`config.mk`:
```
export PLATFORM = asap7
export DESIGN_NAME = ast_frame_arbiter_flat
export DESIGN_NICKNAME = d
export VERILOG_FILES = /design/src/rtl/ast_frame_arbiter_if.sv /design/src/rtl/ast_frame_arbiter.sv /design/src/flat_wrapper.sv
export SDC_FILE = /design/constraint.sdc
export NUM_CORES = 1
export LEC_CHECK = 0
export ABC_CLOCK_PERIOD_IN_PS = 480
export CORE_UTILIZATION = 55
export CORNER = BC
export DETAILED_ROUTE_END_ITERATION = 10
export DONT_BUFFER_PORTS = 1
export PLACE_DENSITY_LB_ADDON = 0.25
export RECOVER_POWER = 25
export SETUP_SLACK_MARGIN = 40.0
export SKIP_CTS_REPAIR_TIMING = 1
export SYNTH_ARGS = -nofsm -noshare
export SYNTH_HDL_FRONTEND = slang
export SYNTH_SLANG_ARGS = --single-unit
```
`constraint.sdc`:
```
# times in ps, capacitances in fF
create_clock -name clock -period 480 [get_ports clock]
set_clock_uncertainty 5 [all_clocks]
set_input_delay 96 -clock clock [delete_from_list [all_inputs] [get_ports clock]]
set_output_delay 96 -clock clock [all_outputs]
set_load 1 [all_outputs]
```
`src/rtl/ast_frame_arbiter_if.sv`:
```
// Avalon-ST beat bundle: data plus sop/eop qualifiers with a ready-latency-0 handshake.
interface ast_frame_arbiter_if #(
  parameter int unsigned DATA_WIDTH = 8
);
  logic [DATA_WIDTH-1:0] data;
  logic                  valid;
  logic                  startofpacket;
  logic                  endofpacket;
  logic                  ready;

  // Stream producer.
  modport master (
    output data,
    output valid,
    output startofpacket,
    output endofpacket,
    input  ready
  );

  // Stream consumer.
  modport slave (
    input  data,
    input  valid,
    input  startofpacket,
    input  endofpacket,
    output ready
  );
endinterface

```
`src/rtl/ast_frame_arbiter.sv`:
```
// Frame-granular round-robin arbiter sharing one Avalon-ST video sink between two sources.
// A frame is any run of packets closed by a video (type 0x0) packet, so control packets stay
// glued to their video packet. Disabled sources can be flushed; frame and drop counts are kept.
module ast_frame_arbiter #(
  parameter int unsigned DATA_WIDTH = 8
) (
  input  logic                       clock,
  input  logic                       reset,
  ast_frame_arbiter_if.slave         in0,
  ast_frame_arbiter_if.slave         in1,
  ast_frame_arbiter_if.master        dout,
  input  logic [1:0]                 src_enable,
  input  logic                       flush_disabled,
  output logic [1:0]                 active_src,
  output logic [15:0]                frame_count0,
  output logic [15:0]                frame_count1,
  output logic [15:0]                drop_count
);

  typedef enum logic [0:0] {StIdle, StPass} state_e;

  state_e                state_q, state_d;
  logic                  src_q, src_d;
  logic                  last_q, last_d;
  logic [3:0]            ptype_q, ptype_d;
  logic [DATA_WIDTH-1:0] dout_data_q, dout_data_d;
  logic                  dout_valid_q, dout_valid_d;
  logic                  dout_sop_q, dout_sop_d;
  logic                  dout_eop_q, dout_eop_d;
  logic [15:0]           fc0_q, fc0_d;
  logic [15:0]           fc1_q, fc1_d;
  logic [15:0]           drop_q, drop_d;

  logic [1:0]            in_valid, in_sop, in_eop, in_ready;
  logic [DATA_WIDTH-1:0] in_data [2];
  logic [1:0]            eligible, accept, drop, granted_mask;
  logic                  out_free, fwd, pref;
  logic [3:0]            beat_type;
  logic [16:0]           drop_sum;

  assign in_valid   = {in1.valid, in0.valid};
  assign in_sop     = {in1.startofpacket, in0.startofpacket};
  assign in_eop     = {in1.endofpacket, in0.endofpacket};
  assign in_data[0] = in0.data;
  assign in_data[1] = in1.data;
  assign in0.ready  = in_ready[0];
  assign in1.ready  = in_ready[1];

  assign dout.data          = dout_data_q;
  assign dout.valid         = dout_valid_q;
  assign dout.startofpacket = dout_sop_q;
  assign dout.endofpacket   = dout_eop_q;

  assign frame_count0 = fc0_q;
  assign frame_count1 = fc1_q;
  assign drop_count   = drop_q;

  assign granted_mask = (state_q == StPass) ? (src_q ? 2'b10 : 2'b01) : 2'b00;
  assign active_src   = granted_mask;

  // Output register can take a beat when empty or draining this cycle.
  assign out_free = ~dout_valid_q | dout.ready;
  assign eligible = src_enable & in_valid & in_sop;
  assign pref     = ~last_q;

  // Ready generation: flush, desync recovery in IDLE, or pass-through for the granted source.
  // Ready never looks at in*_valid.
  always_comb begin
    in_ready = 2'b00;
    for (int i = 0; i < 2; i++) begin
      if (!src_enable[i] && flush_disabled && !granted_mask[i]) begin
        in_ready[i] = 1'b1;
      end else if (state_q == StIdle && src_enable[i] && !in_sop[i]) begin
        in_ready[i] = 1'b1;
      end else if (granted_mask[i]) begin
        in_ready[i] = out_free;
      end
    end
    if (reset) in_ready = 2'b00;
  end

  assign accept    = in_valid & in_ready;
  assign fwd       = (state_q == StPass) && accept[src_q];
  assign drop      = accept & ~granted_mask;
  // The sop beat itself defines the type when it is also the eop.
  assign beat_type = in_sop[src_q] ? in_data[src_q][3:0] : ptype_q;

  // Arbitration, pass-through and frame accounting.
  always_comb begin
    state_d      = state_q;
    src_d        = src_q;
    last_d       = last_q;
    ptype_d      = ptype_q;
    dout_data_d  = dout_data_q;
    dout_valid_d = dout_valid_q;
    dout_sop_d   = dout_sop_q;
    dout_eop_d   = dout_eop_q;
    fc0_d        = fc0_q;
    fc1_d        = fc1_q;

    unique case (state_q)
      StIdle: begin
        if (eligible[pref]) begin
          src_d   = pref;
          last_d  = pref;
          state_d = StPass;
        end else if (eligible[last_q]) begin
          src_d   = last_q;
          last_d  = last_q;
          state_d = StPass;
        end
      end
      StPass: begin
        if (fwd) begin
          if (in_sop[src_q]) ptype_d = in_data[src_q][3:0];
          if (in_eop[src_q] && beat_type == 4'h0) begin
            state_d = StIdle;
            if (src_q) fc1_d = fc1_q + 16'd1;
            else       fc0_d = fc0_q + 16'd1;
          end
        end
      end
      default: state_d = StIdle;
    endcase

    if (fwd) begin
      dout_data_d  = in_data[src_q];
      dout_valid_d = 1'b1;
      dout_sop_d   = in_sop[src_q];
      dout_eop_d   = in_eop[src_q];
    end else if (dout.ready) begin
      dout_valid_d = 1'b0;
    end
  end

  // Saturating drop counter; both sources may drop in the same cycle.
  always_comb begin
    drop_sum = {1'b0, drop_q} + 17'(drop[0]) + 17'(drop[1]);
    drop_d   = drop_sum[16] ? 16'hFFFF : drop_sum[15:0];
  end

  // State and counter registers with synchronous reset.
  always_ff @(posedge clock) begin
    if (reset) begin
      state_q      <= StIdle;
      src_q        <= 1'b0;
      last_q       <= 1'b1;
      ptype_q      <= 4'h0;
      dout_data_q  <= '0;
      dout_valid_q <= 1'b0;
      dout_sop_q   <= 1'b0;
      dout_eop_q   <= 1'b0;
      fc0_q        <= 16'd0;
      fc1_q        <= 16'd0;
      drop_q       <= 16'd0;
    end else begin
      state_q      <= state_d;
      src_q        <= src_d;
      last_q       <= last_d;
      ptype_q      <= ptype_d;
      dout_data_q  <= dout_data_d;
      dout_valid_q <= dout_valid_d;
      dout_sop_q   <= dout_sop_d;
      dout_eop_q   <= dout_eop_d;
      fc0_q        <= fc0_d;
      fc1_q        <= fc1_d;
      drop_q       <= drop_d;
    end
  end

endmodule

```
`src/flat_wrapper.sv`:
```
// flat-port wrapper written by rule: the top's interface ports become plain ports
module ast_frame_arbiter_flat 
#(
  parameter int unsigned DATA_WIDTH = 8
)
  (clock, reset, src_enable, flush_disabled, active_src, frame_count0, frame_count1, drop_count, in0_data, in0_valid, in0_startofpacket, in0_endofpacket, in0_ready, in1_data, in1_valid, in1_startofpacket, in1_endofpacket, in1_ready, dout_data, dout_valid, dout_startofpacket, dout_endofpacket, dout_ready);
  ast_frame_arbiter_if #(.DATA_WIDTH(DATA_WIDTH)) in0_i ();
  ast_frame_arbiter_if #(.DATA_WIDTH(DATA_WIDTH)) in1_i ();
  ast_frame_arbiter_if #(.DATA_WIDTH(DATA_WIDTH)) dout_i ();
  input  logic clock;
  input  logic reset;
  input  logic [1:0] src_enable;
  input  logic flush_disabled;
  output logic [1:0] active_src;
  output logic [15:0] frame_count0;
  output logic [15:0] frame_count1;
  output logic [15:0] drop_count;
  input wire logic [$bits(in0_i.data)-1:0] in0_data;
  input wire logic [$bits(in0_i.valid)-1:0] in0_valid;
  input wire logic [$bits(in0_i.startofpacket)-1:0] in0_startofpacket;
  input wire logic [$bits(in0_i.endofpacket)-1:0] in0_endofpacket;
  output wire logic [$bits(in0_i.ready)-1:0] in0_ready;
  input wire logic [$bits(in1_i.data)-1:0] in1_data;
  input wire logic [$bits(in1_i.valid)-1:0] in1_valid;
  input wire logic [$bits(in1_i.startofpacket)-1:0] in1_startofpacket;
  input wire logic [$bits(in1_i.endofpacket)-1:0] in1_endofpacket;
  output wire logic [$bits(in1_i.ready)-1:0] in1_ready;
  output wire logic [$bits(dout_i.data)-1:0] dout_data;
  output wire logic [$bits(dout_i.valid)-1:0] dout_valid;
  output wire logic [$bits(dout_i.startofpacket)-1:0] dout_startofpacket;
  output wire logic [$bits(dout_i.endofpacket)-1:0] dout_endofpacket;
  input wire logic [$bits(dout_i.ready)-1:0] dout_ready;
  assign in0_i.data = in0_data;
  assign in0_i.valid = in0_valid;
  assign in0_i.startofpacket = in0_startofpacket;
  assign in0_i.endofpacket = in0_endofpacket;
  assign in0_ready = in0_i.ready;
  assign in1_i.data = in1_data;
  assign in1_i.valid = in1_valid;
  assign in1_i.startofpacket = in1_startofpacket;
  assign in1_i.endofpacket = in1_endofpacket;
  assign in1_ready = in1_i.ready;
  assign dout_data = dout_i.data;
  assign dout_valid = dout_i.valid;
  assign dout_startofpacket = dout_i.startofpacket;
  assign dout_endofpacket = dout_i.endofpacket;
  assign dout_i.ready = dout_ready;
  ast_frame_arbiter #(.DATA_WIDTH(DATA_WIDTH)) u_core (.clock(clock), .reset(reset), .in0(in0_i), .in1(in1_i), .dout(dout_i), .src_enable(src_enable), .flush_disabled(flush_disabled), .active_src(active_src), .frame_count0(frame_count0), .frame_count1(frame_count1), .drop_count(drop_count));
endmodule
```
==> results of run 1 <==
-- per-layer routing --
| layer | share of wire | vias up | global-route usage |
|---|---|---|---|
| M7 | 0 | - | 0 |
| M6 | 0 | 0 | 0 |
| M5 | 0.062 | 0 | 0.0389 |
| M4 | 0.12 | 72 | 0.0378 |
| M3 | 0.45 | 245 | 0.168 |
| M2 | 0.36 | 1957 | 0.201 |
| M1 | - | 1502 | - |
-- synthesized netlist by cell type --
cell / number / share of area
OA21x2_ASAP7_75t_R: 15 / 0.029
AOI211x1_ASAP7_75t_R: 5 / 0.016
AO21x1_ASAP7_75t_R: 11 / 0.018
OR3x2_ASAP7_75t_R: 1 / 0.0019
AO22x1_ASAP7_75t_R: 2 / 0.0049
OR3x4_ASAP7_75t_R: 2 / 0.0049
BUFx3_ASAP7_75t_R: 6 / 0.0099
OR2x2_ASAP7_75t_R: 10 / 0.016
FAx1_ASAP7_75t_R: 1 / 0.0038
AND5x1_ASAP7_75t_R: 2 / 0.0044
AND3x1_ASAP7_75t_R: 25 / 0.041
OA211x2_ASAP7_75t_R: 16 / 0.035
AO32x1_ASAP7_75t_R: 1 / 0.0022
AO221x1_ASAP7_75t_R: 8 / 0.022
XNOR2x2_ASAP7_75t_R: 9 / 0.027
DFFHQNx1_ASAP7_75t_R: 66 / 0.36
AO31x2_ASAP7_75t_R: 3 / 0.013
BUFx2_ASAP7_75t_R: 18 / 0.025
AOI22x1_ASAP7_75t_R: 2 / 0.0055
AND2x2_ASAP7_75t_R: 20 / 0.033
INVx1_ASAP7_75t_R: 82 / 0.067
OR4x1_ASAP7_75t_R: 14 / 0.027
AOI21x1_ASAP7_75t_R: 13 / 0.028
NOR3x1_ASAP7_75t_R: 1 / 0.0030
OAI21x1_ASAP7_75t_R: 16 / 0.035
OR5x1_ASAP7_75t_R: 14 / 0.031
NAND2x1_ASAP7_75t_R: 11 / 0.018
OR3x1_ASAP7_75t_R: 33 / 0.054
AND4x1_ASAP7_75t_R: 9 / 0.017
OR4x2_ASAP7_75t_R: 3 / 0.0066
NOR2x1_ASAP7_75t_R: 23 / 0.038
-- layout by cell type (no fill, tap or decap) --
cell type	Yosys	final
AOI22x1_ASAP7_75t_R	2	2
DFFHQNx1_ASAP7_75t_R	66	66
AO21x1_ASAP7_75t_R	11	11
BUFx3_ASAP7_75t_R	6	4
OA211x2_ASAP7_75t_R	16	16
BUFx12_ASAP7_75t_R	0	4
OR3x1_ASAP7_75t_R	33	33
AND2x2_ASAP7_75t_R	20	20
NAND2x1_ASAP7_75t_R	11	11
OR2x2_ASAP7_75t_R	10	10
AND4x1_ASAP7_75t_R	9	9
OR3x2_ASAP7_75t_R	1	1
OR4x1_ASAP7_75t_R	14	14
FAx1_ASAP7_75t_R	1	1
OR5x1_ASAP7_75t_R	14	14
NOR3x1_ASAP7_75t_R	1	1
INVx1_ASAP7_75t_R	82	82
AND3x1_ASAP7_75t_R	25	25
OAI21x1_ASAP7_75t_R	16	16
AO221x1_ASAP7_75t_R	8	8
AO31x2_ASAP7_75t_R	3	3
OR3x4_ASAP7_75t_R	2	2
XNOR2x2_ASAP7_75t_R	9	9
AOI21x1_ASAP7_75t_R	13	13
AO22x1_ASAP7_75t_R	2	2
OA21x2_ASAP7_75t_R	15	15
AO32x1_ASAP7_75t_R	1	1
AND5x1_ASAP7_75t_R	2	2
BUFx2_ASAP7_75t_R	18	11
NOR2x1_ASAP7_75t_R	23	23
OR4x2_ASAP7_75t_R	3	3
AOI211x1_ASAP7_75t_R	5	5
-- power groups by stage --
stage               clock network [mW]  registers, mW  logic [mW]
CTS                              0.160          0.212      0.0301
global placement                     0          0.221      0.0298
global route                     0.167          0.212      0.0315
detailed placement                   0          0.221      0.0301
finish                           0.158          0.212      0.0301
floorplan                            0          0.220      0.0311
-- per-stage QoR --
stage                     setup WS, ps  total power, mW  area [sq um]
after floorplan                   65.8            0.252          53.2
after global placement            53.8            0.250          53.8
after detailed placement          51.1            0.251          53.8
after CTS                         56.6            0.402          55.6
after global routing              43.4            0.411          55.6
final                             55.9            0.400          55.6
-- worst max-delay path: stages (launching register included) --
cell                  delay, ps
DFFHQNx1_ASAP7_75t_R         56
OR2x2_ASAP7_75t_R            33
INVx1_ASAP7_75t_R            22
AO21x1_ASAP7_75t_R           18
OA21x2_ASAP7_75t_R           17
AND3x1_ASAP7_75t_R           23
FAx1_ASAP7_75t_R             28
OR5x1_ASAP7_75t_R            47
OR4x2_ASAP7_75t_R            38
OR4x2_ASAP7_75t_R            37
OR3x1_ASAP7_75t_R            54
OA21x2_ASAP7_75t_R           27
NOR2x1_ASAP7_75t_R            7
-- cell families after synthesis --
logic type      count (synthesis)  share of synthesized area
compound gates                 92                      0.210
xor+xnor                        9                     0.0271
simple gates                  168                      0.296
flops                          66                      0.362
fa+ha+maj                       1                    0.00383
buf+inv                       106                      0.102
-- sequential cells by signal, summed over array words and instances (netlist names) --
register                   flops
u_core.ptype_q                 4
u_core.frame_count1           16
u_core.frame_count0           16
u_core.dout.endofpacket        1
u_core.last_q                  1
u_core.drop_count             16
u_core.dout.startofpacket      1
u_core.dout.data               8
u_core.state_q                 1
u_core.dout.valid              1
u_core.src_q                   1
-- area by class of cell --
cell class	instances	area share
repair buffers	4	0.00630
clock buffers	15	0.0312
inverters	82	0.0645
well taps	72	0.0378
multi-input cells	270	0.514
flip-flops and latches	66	0.346
-- path summary, 6_finish.rpt --
check,to,depth (start not counted)
worst min register to register,u_core.drop_count[15]$_SDFF_PP0_,1
worst min-delay path,u_core.drop_count[15]$_SDFF_PP0_,1
worst max-delay path,u_core.drop_count[9]$_SDFF_PP0_,12
worst max register to register,u_core.drop_count[9]$_SDFF_PP0_,12
==> summary.log, run 1 <==
qor: run_status.status finished, final reports clean
qor: logic_synthesis.synth-warning-count 1
qor: pwr.switch_pwr 0.0918 mW
qor: timing.finalHoldViolCount 0
qor: floorplanning.die_area 140 sq um
qor: clock_tree.clk-insertion-delay-late 46 ps
qor: timing.hold_slack 34.6 ps
qor: floorplanning.initial_utilization 0.560
qor: pwr.worst_vdd_rail_ir_drop 0.00230 V
qor: worst_setup_path.critical_path.endpoint_type flop
qor: floorplanning.design.portCount 91
qor: floorplanning.placementRows 36
qor: worst_setup_path.reg2reg_setup_slack 56 ps
qor: logic_synthesis.yosysSeqAreaShare 0.362
qor: pwr.power.density 7200 mW/mm^2
qor: timing.setup_tns 0 ps
qor: clock_tree.clock_tree.htree_level_count 3
qor: floorplanning.die_height 11.8 um
qor: clock_tree.clock_tree.buffer_depth 2
qor: timing.slew_headroom 0.717
qor: worst_setup_path.critPathKind flop to flop
qor: timing.fmax 2.36 GHz
qor: timing.tightest_slew 90.5 ps
qor: global_routing.gr_overflow_total 0
qor: timing.rsz0062_at_grt no
qor: final_layout.num-nets-final 462
qor: pwr.p_sw_frac 0.229
qor: job.cap_violations 0
qor: pwr.power_frac_comb 0.075
qor: global_routing.grt_first_pass_wirelength 1630 um
qor: global_routing.grt.total_usage 0.0903
qor: detailed_routing.wl_per_cell 2.02 um
qor: final_layout.postLayoutCoreUtil 0.585
qor: clock_tree.cts.reportedPaths.clkPinSlew 24 ps
qor: hold_path.hold_start u_core.drop_count[15]$_SDFF_PP0_
qor: logic_synthesis.yosys.cell_types.count 31
qor: pwr.power.share.clock 0.395
qor: timing.setup_viol 0
qor: logic_synthesis.netlist_instances 442
qor: global_routing.grt_start_max_net_pins 33
qor: detailed_routing.m4RoutedLength 125 um
qor: worst_setup_path.worst-endpoint-required 511 ps
qor: place.total_half_perimeter_wirelength_after_legalization_and_detailed_placement 781 um
qor: pwr.power_report.internal_total 0.308 mW
qor: place.io_buffer_count 0
qor: detailed_routing.drcViolationCount 0
qor: floorplanning.floorplan.die.width 11.8 um
qor: final_layout.fin_cells 509
qor: logic_synthesis.postSynthNetCount 471
qor: pwr.share_seq_of_total_power 0.530
qor: final_layout.fillerInstances 507
qor: detailed_routing.detail_route.first_pass.iterations 4
qor: detailed_routing.dr_total_vias 3,776
qor: clock_tree.tritoncts built
qor: place.dp.cells 494
qor: detailed_routing.route.m3.wl 464 um
qor: logic_synthesis.postSynthRegisterBits 66
qor: timing.final_min_period_over_clock_period 0.883
qor: global_routing.grt_pass1_vias 3,477
qor: detailed_routing.m2Wirelength 371 um
qor: logic_synthesis.synthesized_cell_area 53.2 sq um
qor: final_layout.area_of_the_multi_input_gates 28.6 sq um
qor: timing.fin_max_slew_vios 0
qor: detailed_routing.vias_per_cell 7.42
qor: place.gpl.final_weighted_congestion 0.527
qor: worst_setup_path.critical_path.reg2reg.startpoint u_core.state_q$_SDFF_PP0_
qor: detailed_routing.antenna_violation_net_count_after_detailed_routing 0
qor: worst_setup_path.crit_start u_core.state_q$_SDFF_PP0_
qor: final_layout.post_route_cells_drive_above_1_share 0.224
qor: worst_setup_path.worst_setup_path_start_kind flop
qor: worst_setup_path.cp_max_fo 11
qor: detailed_routing.postRouteWirelength 1030 um
qor: clock_tree.clock_sink_count 66
qor: floorplanning.core_area 95.0 sq um
qor: timing.finalWorstPathRequiredPeriod 424 ps
qor: detailed_routing.first_iter_violations 100
qor: pwr.power.leakage 33.7 nW
qor: clock_tree.clk_root_buffer_cell BUFx2_ASAP7_75t_R
qor: final_layout.area.growth.synth_to_final 4.41%
qor: final_layout.seqCellArea 19.2 sq um
qor: final_layout.antenna-diode-count 0
qor: logic_synthesis.synth_area_per_inst 0.120 sq um
qor: worst_setup_path.timing.critical_path.arrival 456 ps
qor: clock_tree.cts_inserted_buffers 9
qor: hold_path.hold_class flop to flop
Note: power is estimated with default switching activity, not from simulation.
==> run 2, diff against run 1 <==
--- a/config.mk
+++ b/config.mk
@@ -5,7 +5,9 @@
 export SDC_FILE = /design/constraint.sdc
 export NUM_CORES = 1
 export LEC_CHECK = 0
+export ABC_AREA = 1
 export ABC_CLOCK_PERIOD_IN_PS = 480
+export CORE_ASPECT_RATIO = 0.6
 export CORE_UTILIZATION = 55
 export CORNER = BC
 export DETAILED_ROUTE_END_ITERATION = 10
==> summary.log, run 2 <==
qor: final_layout.final_common_cell INVx1_ASAP7_75t_R
qor: clock_tree.tritoncts built
qor: place.io_buffer_count 0 [unchanged]
qor: worst_setup_path.critPathKind flop to flop
qor: floorplanning.die_area 158 sq um [+13%]
qor: global_routing.grt_first_pass_wirelength 1710 um [+4.9%]
qor: worst_setup_path.cp_max_fo 24 [+13]
qor: clock_tree.cts.reportedPaths.clkPinSlew 17 ps [-7 ps]
qor: clock_tree.clk-insertion-delay-late 46 ps [about the same]
qor: detailed_routing.wl_per_cell 1.96 um [-2.9%]
qor: run_status.status finished, final reports clean
qor: timing.fmax 2.46 GHz [+4.1%]
qor: detailed_routing.postRouteWirelength 1070 um [+4.0%]
qor: hold_path.hold_class flop to flop
qor: worst_setup_path.crit_chain BUFx3 -> INVx1 -> NOR2x1 -> NOR2x1 -> NAND2x1 -> AOI21x1 -> NAND3x1 -> AOI211x1 -> NAND2x1 -> AOI21x1
qor: final_layout.area.growth.synth_to_final 3.20%
qor: floorplanning.die_height 10.1 um [-14%]
qor: final_layout.post-route-cell-area 62.6 sq um [+13%]
qor: detailed_routing.first_iter_violations 57 [-43%]
qor: place.gpl.final_weighted_congestion 0.567 [+7.7%]
qor: clock_tree.cts_inserted_buffers 9 [unchanged]
qor: global_routing.grt_pass1_vias 3,677 [+5.8%]
qor: worst_setup_path.timing.critical_path.arrival 439 ps [-17 ps]
qor: timing.setup_viol 0 [unchanged]
qor: floorplanning.placementRows 29 [-19%]
qor: logic_synthesis.async_flop_share 0 [unchanged]
qor: clock_tree.clk_root_buffer_cell BUFx4_ASAP7_75t_R
qor: worst_setup_path.path_buf_inv 2 [+1]
qor: job.cap_violations 0 [unchanged]
qor: place.total_half_perimeter_wirelength_after_legalization_and_detailed_placement 798 um [+2.2%]
qor: logic_synthesis.synth_area_per_inst 0.124 sq um [+2.8%]
qor: detailed_routing.vias_per_cell 6.99 [-5.8%]
qor: clock_tree.clock_sink_count 66 [unchanged]
qor: detailed_routing.antenna_violation_net_count_after_detailed_routing 0 [unchanged]
qor: logic_synthesis.top_area_cells_in_the_synthesized_netlist DFFHQNx1_ASAP7_75t_R, AOI21x1_ASAP7_75t_R, XOR2x2_ASAP7_75t_R, NAND2x1_ASAP7_75t_R, OAI21x1_ASAP7_75t_R
qor: logic_synthesis.synth_flop_cell DFFHQNx1_ASAP7_75t_R
qor: worst_setup_path.worst_path_dominant_cell_family buffers and inverters
qor: final_layout.antenna-diode-count 0 [unchanged]
qor: logic_synthesis.yosysSeqAreaShare 0.317 [-0.0442]
qor: global_routing.grt.total_usage 0.0852 [-0.00507]
qor: clock_tree.clock_tree.htree_level_count 3 [unchanged]
qor: place.placed_area 60.7 sq um [+13%]
qor: floorplanning.initial_utilization 0.574 [+0.0135]
qor: global_routing.grt_start_max_net_pins 55 [+67%]
qor: floorplanning.core_area 106 sq um [+11%]
qor: final_layout.post_route_cells_drive_above_1_share 0.201 [-0.0230]
qor: final_layout.num-nets-final 511 [+11%]
qor: detailed_routing.dr_total_vias 3,809 [+0.87%]
qor: logic_synthesis.yosys.cell_types.count 30 [-3.2%]
qor: logic_synthesis.postSynthNetCount 519 [+10%]
qor: logic_synthesis.library_cell_occupying_the_most_area_in_the_post_synthesis_netlist DFFHQNx1_ASAP7_75t_R
qor: final_layout.final_cell_mix INVx1_ASAP7_75t_R, NAND2x1_ASAP7_75t_R, DFFHQNx1_ASAP7_75t_R
qor: clock_tree.clock_tree.buffer_depth 2 [unchanged]
qor: logic_synthesis.synth-warning-count 1 [unchanged]
qor: timing.fin_max_slew_vios 0 [unchanged]
qor: logic_synthesis.post-synth-top-count-cell INVx1_ASAP7_75t_R
qor: pwr.power.leakage 38.9 nW [+16%]
qor: logic_synthesis.synth_commonest_cells INVx1_ASAP7_75t_R, NAND2x1_ASAP7_75t_R, DFFHQNx1_ASAP7_75t_R
qor: worst_setup_path.worst_setup_path_start_kind flop
qor: timing.rsz0062_at_grt no
qor: detailed_routing.detail_route.first_pass.iterations 3 [-1]
qor: timing.slew_headroom 0.332 [-0.385]
qor: pwr.worst_vdd_rail_ir_drop 0.00214 V [-6.8%]
qor: logic_synthesis.synthesized_cell_area 60.7 sq um [+14%]
qor: pwr.power.density 6630 mW/mm^2 [-7.9%]
qor: global_routing.gr_overflow_total 0 [unchanged]
qor: floorplanning.floorplan.die.width 15.6 um [+31%]
qor: worst_setup_path.slowest_library_cell_on_the_worst_path INVx1_ASAP7_75t_R
qor: timing.finalWorstPathRequiredPeriod 407 ps [-16.8 ps]
qor: timing.tightest_slew 214 ps [+123 ps]
qor: detailed_routing.drcViolationCount 0 [unchanged]
qor: logic_synthesis.netlist.area_leader.share 0.317 [-0.0442]
qor: logic_synthesis.postSynthRegisterBits 66 [unchanged]
qor: worst_setup_path.timing.critical_path.slowest_cell_delay 93 ps [+37 ps]
qor: worst_setup_path.worst-endpoint-required 511 ps [about the same]
qor: logic_synthesis.netlist_instances 490 [+11%]
qor: floorplanning.design.portCount 91 [unchanged]
qor: pwr.design_power_total 0.415 mW [+3.7%]
qor: timing.final_min_period_over_clock_period 0.849 [-0.0350]
qor: timing.finalHoldViolCount 0 [unchanged]
qor: timing.setup_tns 0 ps [unchanged]
qor: worst_setup_path.critical_path.endpoint_type flop
[run 2: cell types whose count changed in the layout (fill, tap and decap cells not counted), sizes merged, moves of 12 or more]
| cell | change |
|---|---|
| OR3 | -34 |
| AOI21 | +42 |
| OR4 | -14 |
| OAI21 | +29 |
| AND3 | -18 |
| OA211 | -15 |
| NOR2 | +12 |
| NAND2 | +58 |
| OR5 | -13 |
| XOR2 | +37 |
[run 2: area by class of cell]
type | count | area (sq um)
Clock buffer | 14 | 1.78
Inverter | 81 | 3.57
Sequential cell | 66 | 19.2
Tap cell | 58 | 1.69
Timing Repair Buffer | 3 | 0.262
Multi-Input combinational cell | 321 | 35.9
Clock inverter | 2 | 0.175
Fill cell | 581 | 43.1
[run 2: metal layers]
metal	wire length, um	vias to the layer above	global-route usage
M1	-	1525	-
M2	409	2009	0.184
M3	473	216	0.163
M4	127	59	0.0440
M5	57	0	0.0245
M6	0	0	0
M7	0	-	0
[run 2: worst register-to-register path, stage by stage, from the launching register on]
cell                  delay (ps)
DFFHQNx1_ASAP7_75t_R          44
BUFx3_ASAP7_75t_R             32
INVx1_ASAP7_75t_R             96
NOR2x1_ASAP7_75t_R            42
NOR2x1_ASAP7_75t_R            21
NAND2x1_ASAP7_75t_R           13
AOI21x1_ASAP7_75t_R           13
NAND3x1_ASAP7_75t_R           14
AOI211x1_ASAP7_75t_R          83
NAND2x1_ASAP7_75t_R           24
AOI21x1_ASAP7_75t_R           13
[run 2: where the power goes]
group	total [mW]	switching [mW]	internal, mW
combinational	0.0312	0.0197	0.0115
sequential	0.212	0.00209	0.210
clock	0.172	0.0791	0.0926
total	0.415	0.101	0.314
[run 2: logic make-up after synthesis]
family	Yosys count	share of synthesized area
buffers and inverters	103	0.0913
AO/OA/AOI/OAI	137	0.254
AND/OR/NAND/NOR	145	0.233
adder cells (fa/ha/maj)	1	0.00337
flip-flops	66	0.317
XOR/XNOR	38	0.100
[run 2: final timing paths]
path	start	to	slack [ps]	cells after the start
max	u_core.src_q$_SDFFE_PP0P_	u_core.frame_count0[5]$_SDFFE_PP0P_	73	10
min	u_core.dout.data[1]$_SDFFE_PP0P_	u_core.dout.data[1]$_SDFFE_PP0P_	31	1
max reg2reg	u_core.src_q$_SDFFE_PP0P_	u_core.frame_count0[5]$_SDFFE_PP0P_	73	10
min reg2reg	u_core.dout.data[1]$_SDFFE_PP0P_	u_core.dout.data[1]$_SDFFE_PP0P_	31	1
[run 2: metrics by stage]
step	setup slack, ps	utilization	hold slack [ps]	instances
CTS	111	0.592	31.4	545
detailed placement	102	0.574	31.2	529
global route	53.4	0.592	32.9	545
floorplan	125	-	30.1	490
finish	72.7	0.592	31.1	545
global placement	110	0.574	31.1	529
==> run 3, diff against run 2 <==
--- a/config.mk
+++ b/config.mk
@@ -5,8 +5,8 @@
 export SDC_FILE = /design/constraint.sdc
 export NUM_CORES = 1
 export LEC_CHECK = 0
-export ABC_AREA = 1
-export ABC_CLOCK_PERIOD_IN_PS = 480
+export ABC_AREA = 0
+export ABC_CLOCK_PERIOD_IN_PS = 400
 export CORE_ASPECT_RATIO = 0.6
 export CORE_UTILIZATION = 55
 export CORNER = BC
==> constraint.sdc (replaced) <==
# times in ps, capacitances in fF
create_clock -name clock -period 400 [get_ports clock]
set_clock_uncertainty 5 [all_clocks]
set_input_delay 80 -clock clock [delete_from_list [all_inputs] [get_ports clock]]
set_output_delay 80 -clock clock [all_outputs]
set_load 1 [all_outputs]
==> summary.log, run 3 (same netlist as run 1, synthesis figures left out) <==
qor: detailed_routing.drcViolationCount 0 [unchanged]
qor: final_layout.fin_cells 505 [-7.3%]
qor: global_routing.grt_start_max_net_pins 42 [-24%]
qor: timing.finalHoldViolCount 0 [unchanged]
qor: clock_tree.clock_tree.buffer_depth 2 [unchanged]
qor: floorplanning.core_area 92.1 sq um [-13%]
qor: hold_path.hold_start reset
qor: timing.rsz0062_at_grt yes
qor: final_layout.num-nets-final 475 [-7.0%]
qor: detailed_routing.detail_route.first_pass.iterations 4 [+1]
qor: place.total_half_perimeter_wirelength_after_legalization_and_detailed_placement 821 um [+2.9%]
qor: worst_setup_path.r2r-end u_core.drop_count[14]$_SDFF_PP0_
qor: timing.fin_max_slew_vios 0 [unchanged]
qor: worst_setup_path.worst_setup_path_start_kind flop
qor: clock_tree.tritoncts built
qor: clock_tree.clock_sink_count 66 [unchanged]
qor: place.dp.cells 480 [-9.3%]
qor: worst_setup_path.critical_path.endpoint_type flop
qor: clock_tree.clk_root_buffer_cell BUFx4_ASAP7_75t_R
qor: detailed_routing.antenna_violation_net_count_after_detailed_routing 0 [unchanged]
qor: global_routing.grt.total_usage 0.0947 [+0.00949]
qor: final_layout.post-route-cell-area 56.8 sq um [-9.2%]
qor: worst_setup_path.cp_max_fo 7 [-71%]
qor: floorplanning.die_height 9.62 um [-5.1%]
qor: worst_setup_path.timing.reg2reg.worst_path_depth 12 [+2]
qor: final_layout.antenna-diode-count 0 [unchanged]
qor: global_routing.gr_overflow_total 0 [unchanged]
qor: final_layout.post_route_cells_drive_above_1_share 0.266 [+0.0648]
qor: worst_setup_path.worst-endpoint-required 440 ps [-71 ps]
qor: final_layout.final_common_cell INVx1_ASAP7_75t_R
qor: job.cap_violations 0 [unchanged]
qor: global_routing.grt_pass1_vias 3,384 [-8.0%]
qor: clock_tree.clk-insertion-delay-late 47 ps [about the same]
qor: detailed_routing.first_iter_violations 128 [+120%]
qor: timing.slew_headroom 0.679 [+0.348]
qor: floorplanning.placementRows 27 [-6.9%]
qor: detailed_routing.wl_per_cell 2.16 um [+10%]
qor: timing.setup_viol 0 [unchanged]
qor: place.io_buffer_count 0 [unchanged]
qor: detailed_routing.postRouteWirelength 1090 um [+2.2%]
qor: global_routing.use_m4 0.0549 [+0.0108]
qor: final_layout.area.growth.synth_to_final 6.71%
qor: worst_setup_path.critPathKind flop to flop
qor: floorplanning.design.portCount 91 [unchanged]
qor: place.placed_area 53.7 sq um [-11%]
qor: timing.final_min_period_over_clock_period 0.913 [+0.0641]
qor: pwr.worst_vdd_rail_ir_drop 0.00249 V [+16%]
qor: pwr.power.leakage 36.4 nW [-6.5%]
qor: global_routing.groute.layer.m3.usage 0.151 [-0.0122]
qor: place.dpl_worst_slack 18.1 ps [-84.1 ps]
qor: timing.hold_slack 20.9 ps [-10.2 ps]
qor: final_layout.final_cell_mix INVx1_ASAP7_75t_R, DFFHQNx1_ASAP7_75t_R, OR3x1_ASAP7_75t_R
qor: timing.tightest_slew 103 ps [-111 ps]
qor: floorplanning.initial_utilization 0.578 [+0.00409]
qor: global_routing.grt_first_pass_wirelength 1670 um [-2.2%]
qor: clock_tree.cts_inserted_buffers 9 [unchanged]
qor: timing.finalWorstSetupSlack 34.9 ps [-37.8 ps]
qor: place.gpl.final_weighted_congestion 0.566 [-0.25%]
qor: detailed_routing.vias_per_cell 7.94 [+14%]
qor: global_routing.groute.layer.m2.usage 0.226 [+0.0413]
qor: run_status.status finished, final reports clean
qor: worst_setup_path.reg2reg_setup_slack 35 ps [-38 ps]
qor: timing.finalWorstPathRequiredPeriod 365 ps [-42.2 ps]
qor: timing.setup_tns 0 ps [unchanged]
qor: timing.fmax 2.74 GHz [+12%]
qor: hold_path.hold-path-cell-count 1 [unchanged]
qor: pwr.power.density 8700 mW/mm^2 [+31%]
qor: clock_tree.cts.reportedPaths.clkPinSlew 17 ps [about the same]
qor: floorplanning.die_area 141 sq um [-10%]
qor: hold_path.hold_class input pin to flop
qor: clock_tree.clock_tree.htree_level_count 3 [unchanged]
qor: worst_setup_path.timing.critical_path.arrival 405 ps [-33 ps]
qor: floorplanning.floorplan.die.width 14.7 um [-5.5%]
qor: detailed_routing.dr_total_vias 4,011 [+5.3%]
qor: global_routing.grt_most_used_layer M2
qor: hold_path.whs_endpoint u_core.drop_count[8]$_SDFF_PP0_
qor: worst_setup_path.critical_path.reg2reg.startpoint u_core.state_q$_SDFF_PP0_
-- run 3: changes by cell type in the layout (fill, tap and decap cells not counted), moves of 15 or more --
| cell | before | now |
|---|---|---|
| NAND2x1_ASAP7_75t_R | 67 | 10 |
| AOI21x1_ASAP7_75t_R | 55 | 13 |
| XOR2x2_ASAP7_75t_R | 37 | 0 |
| OR3x1_ASAP7_75t_R | 2 | 32 |
| OAI21x1_ASAP7_75t_R | 45 | 16 |
| AND3x1_ASAP7_75t_R | 7 | 24 |
| OA211x2_ASAP7_75t_R | 1 | 16 |
-- run 3: per-stage QoR --
step / power [mW] / util
finish: 0.494 / 0.617
global route: 0.506 / 0.617
CTS: 0.494 / 0.603
detailed placement: 0.302 / 0.583
global placement: 0.302 / 0.583
floorplan: 0.303 / -
-- run 3: worst max-delay path: stages (launching register included) --
cell                  delay, ps
DFFHQNx1_ASAP7_75t_R         56
OR2x6_ASAP7_75t_R            27
AND3x1_ASAP7_75t_R           17
AO21x1_ASAP7_75t_R           12
OA21x2_ASAP7_75t_R           18
AND3x4_ASAP7_75t_R           21
FAx1_ASAP7_75t_R             16
OR5x1_ASAP7_75t_R            41
OR4x2_ASAP7_75t_R            38
OR3x2_ASAP7_75t_R            28
OR4x2_ASAP7_75t_R            34
OR3x1_ASAP7_75t_R            25
OA211x2_ASAP7_75t_R          24
-- run 3: worst max-delay path by stage --
stage	to	cells after the start	slack [ps]	startpoint
floorplan	u_core.drop_count[14]$_SDFF_PP0_	12	19	in0_startofpacket
global placement	u_core.drop_count[14]$_SDFF_PP0_	12	22	u_core.state_q$_SDFF_PP0_
detailed placement	u_core.drop_count[14]$_SDFF_PP0_	12	18	u_core.state_q$_SDFF_PP0_
CTS	u_core.drop_count[14]$_SDFF_PP0_	12	23	u_core.state_q$_SDFF_PP0_
global route	u_core.drop_count[14]$_SDFF_PP0_	12	28	u_core.state_q$_SDFF_PP0_
finish	u_core.drop_count[14]$_SDFF_PP0_	12	35	u_core.state_q$_SDFF_PP0_
-- run 3: area by class of cell --
cell class / instances / area (sq um)
clock buffer: 11 / 1.47
clock inverter: 5 / 0.408
fill: 485 / 35.3
inverter: 82 / 3.66
multi-input combinational: 270 / 28.8
sequential: 66 / 19.3
tap: 54 / 1.57
timing repair buffer: 17 / 1.59
-- run 3: where the power goes --
| group | total [mW] | leakage, nW | internal [mW] | switching (mW) |
|---|---|---|---|---|
| registers | 0.256 | 10.9 | 0.253 | 0.00277 |
| logic | 0.0392 | 24.0 | 0.0171 | 0.0220 |
| clock network | 0.199 | 1.52 | 0.100 | 0.0990 |
| total | 0.494 | 36.4 | 0.370 | 0.124 |
-- run 3: per-layer routing --
layer	vias to the layer above	routed length [um]
M1	1529	-
M2	2120	442
M3	298	429
M4	64	147
M5	0	71
M6	0	0
M7	-	0
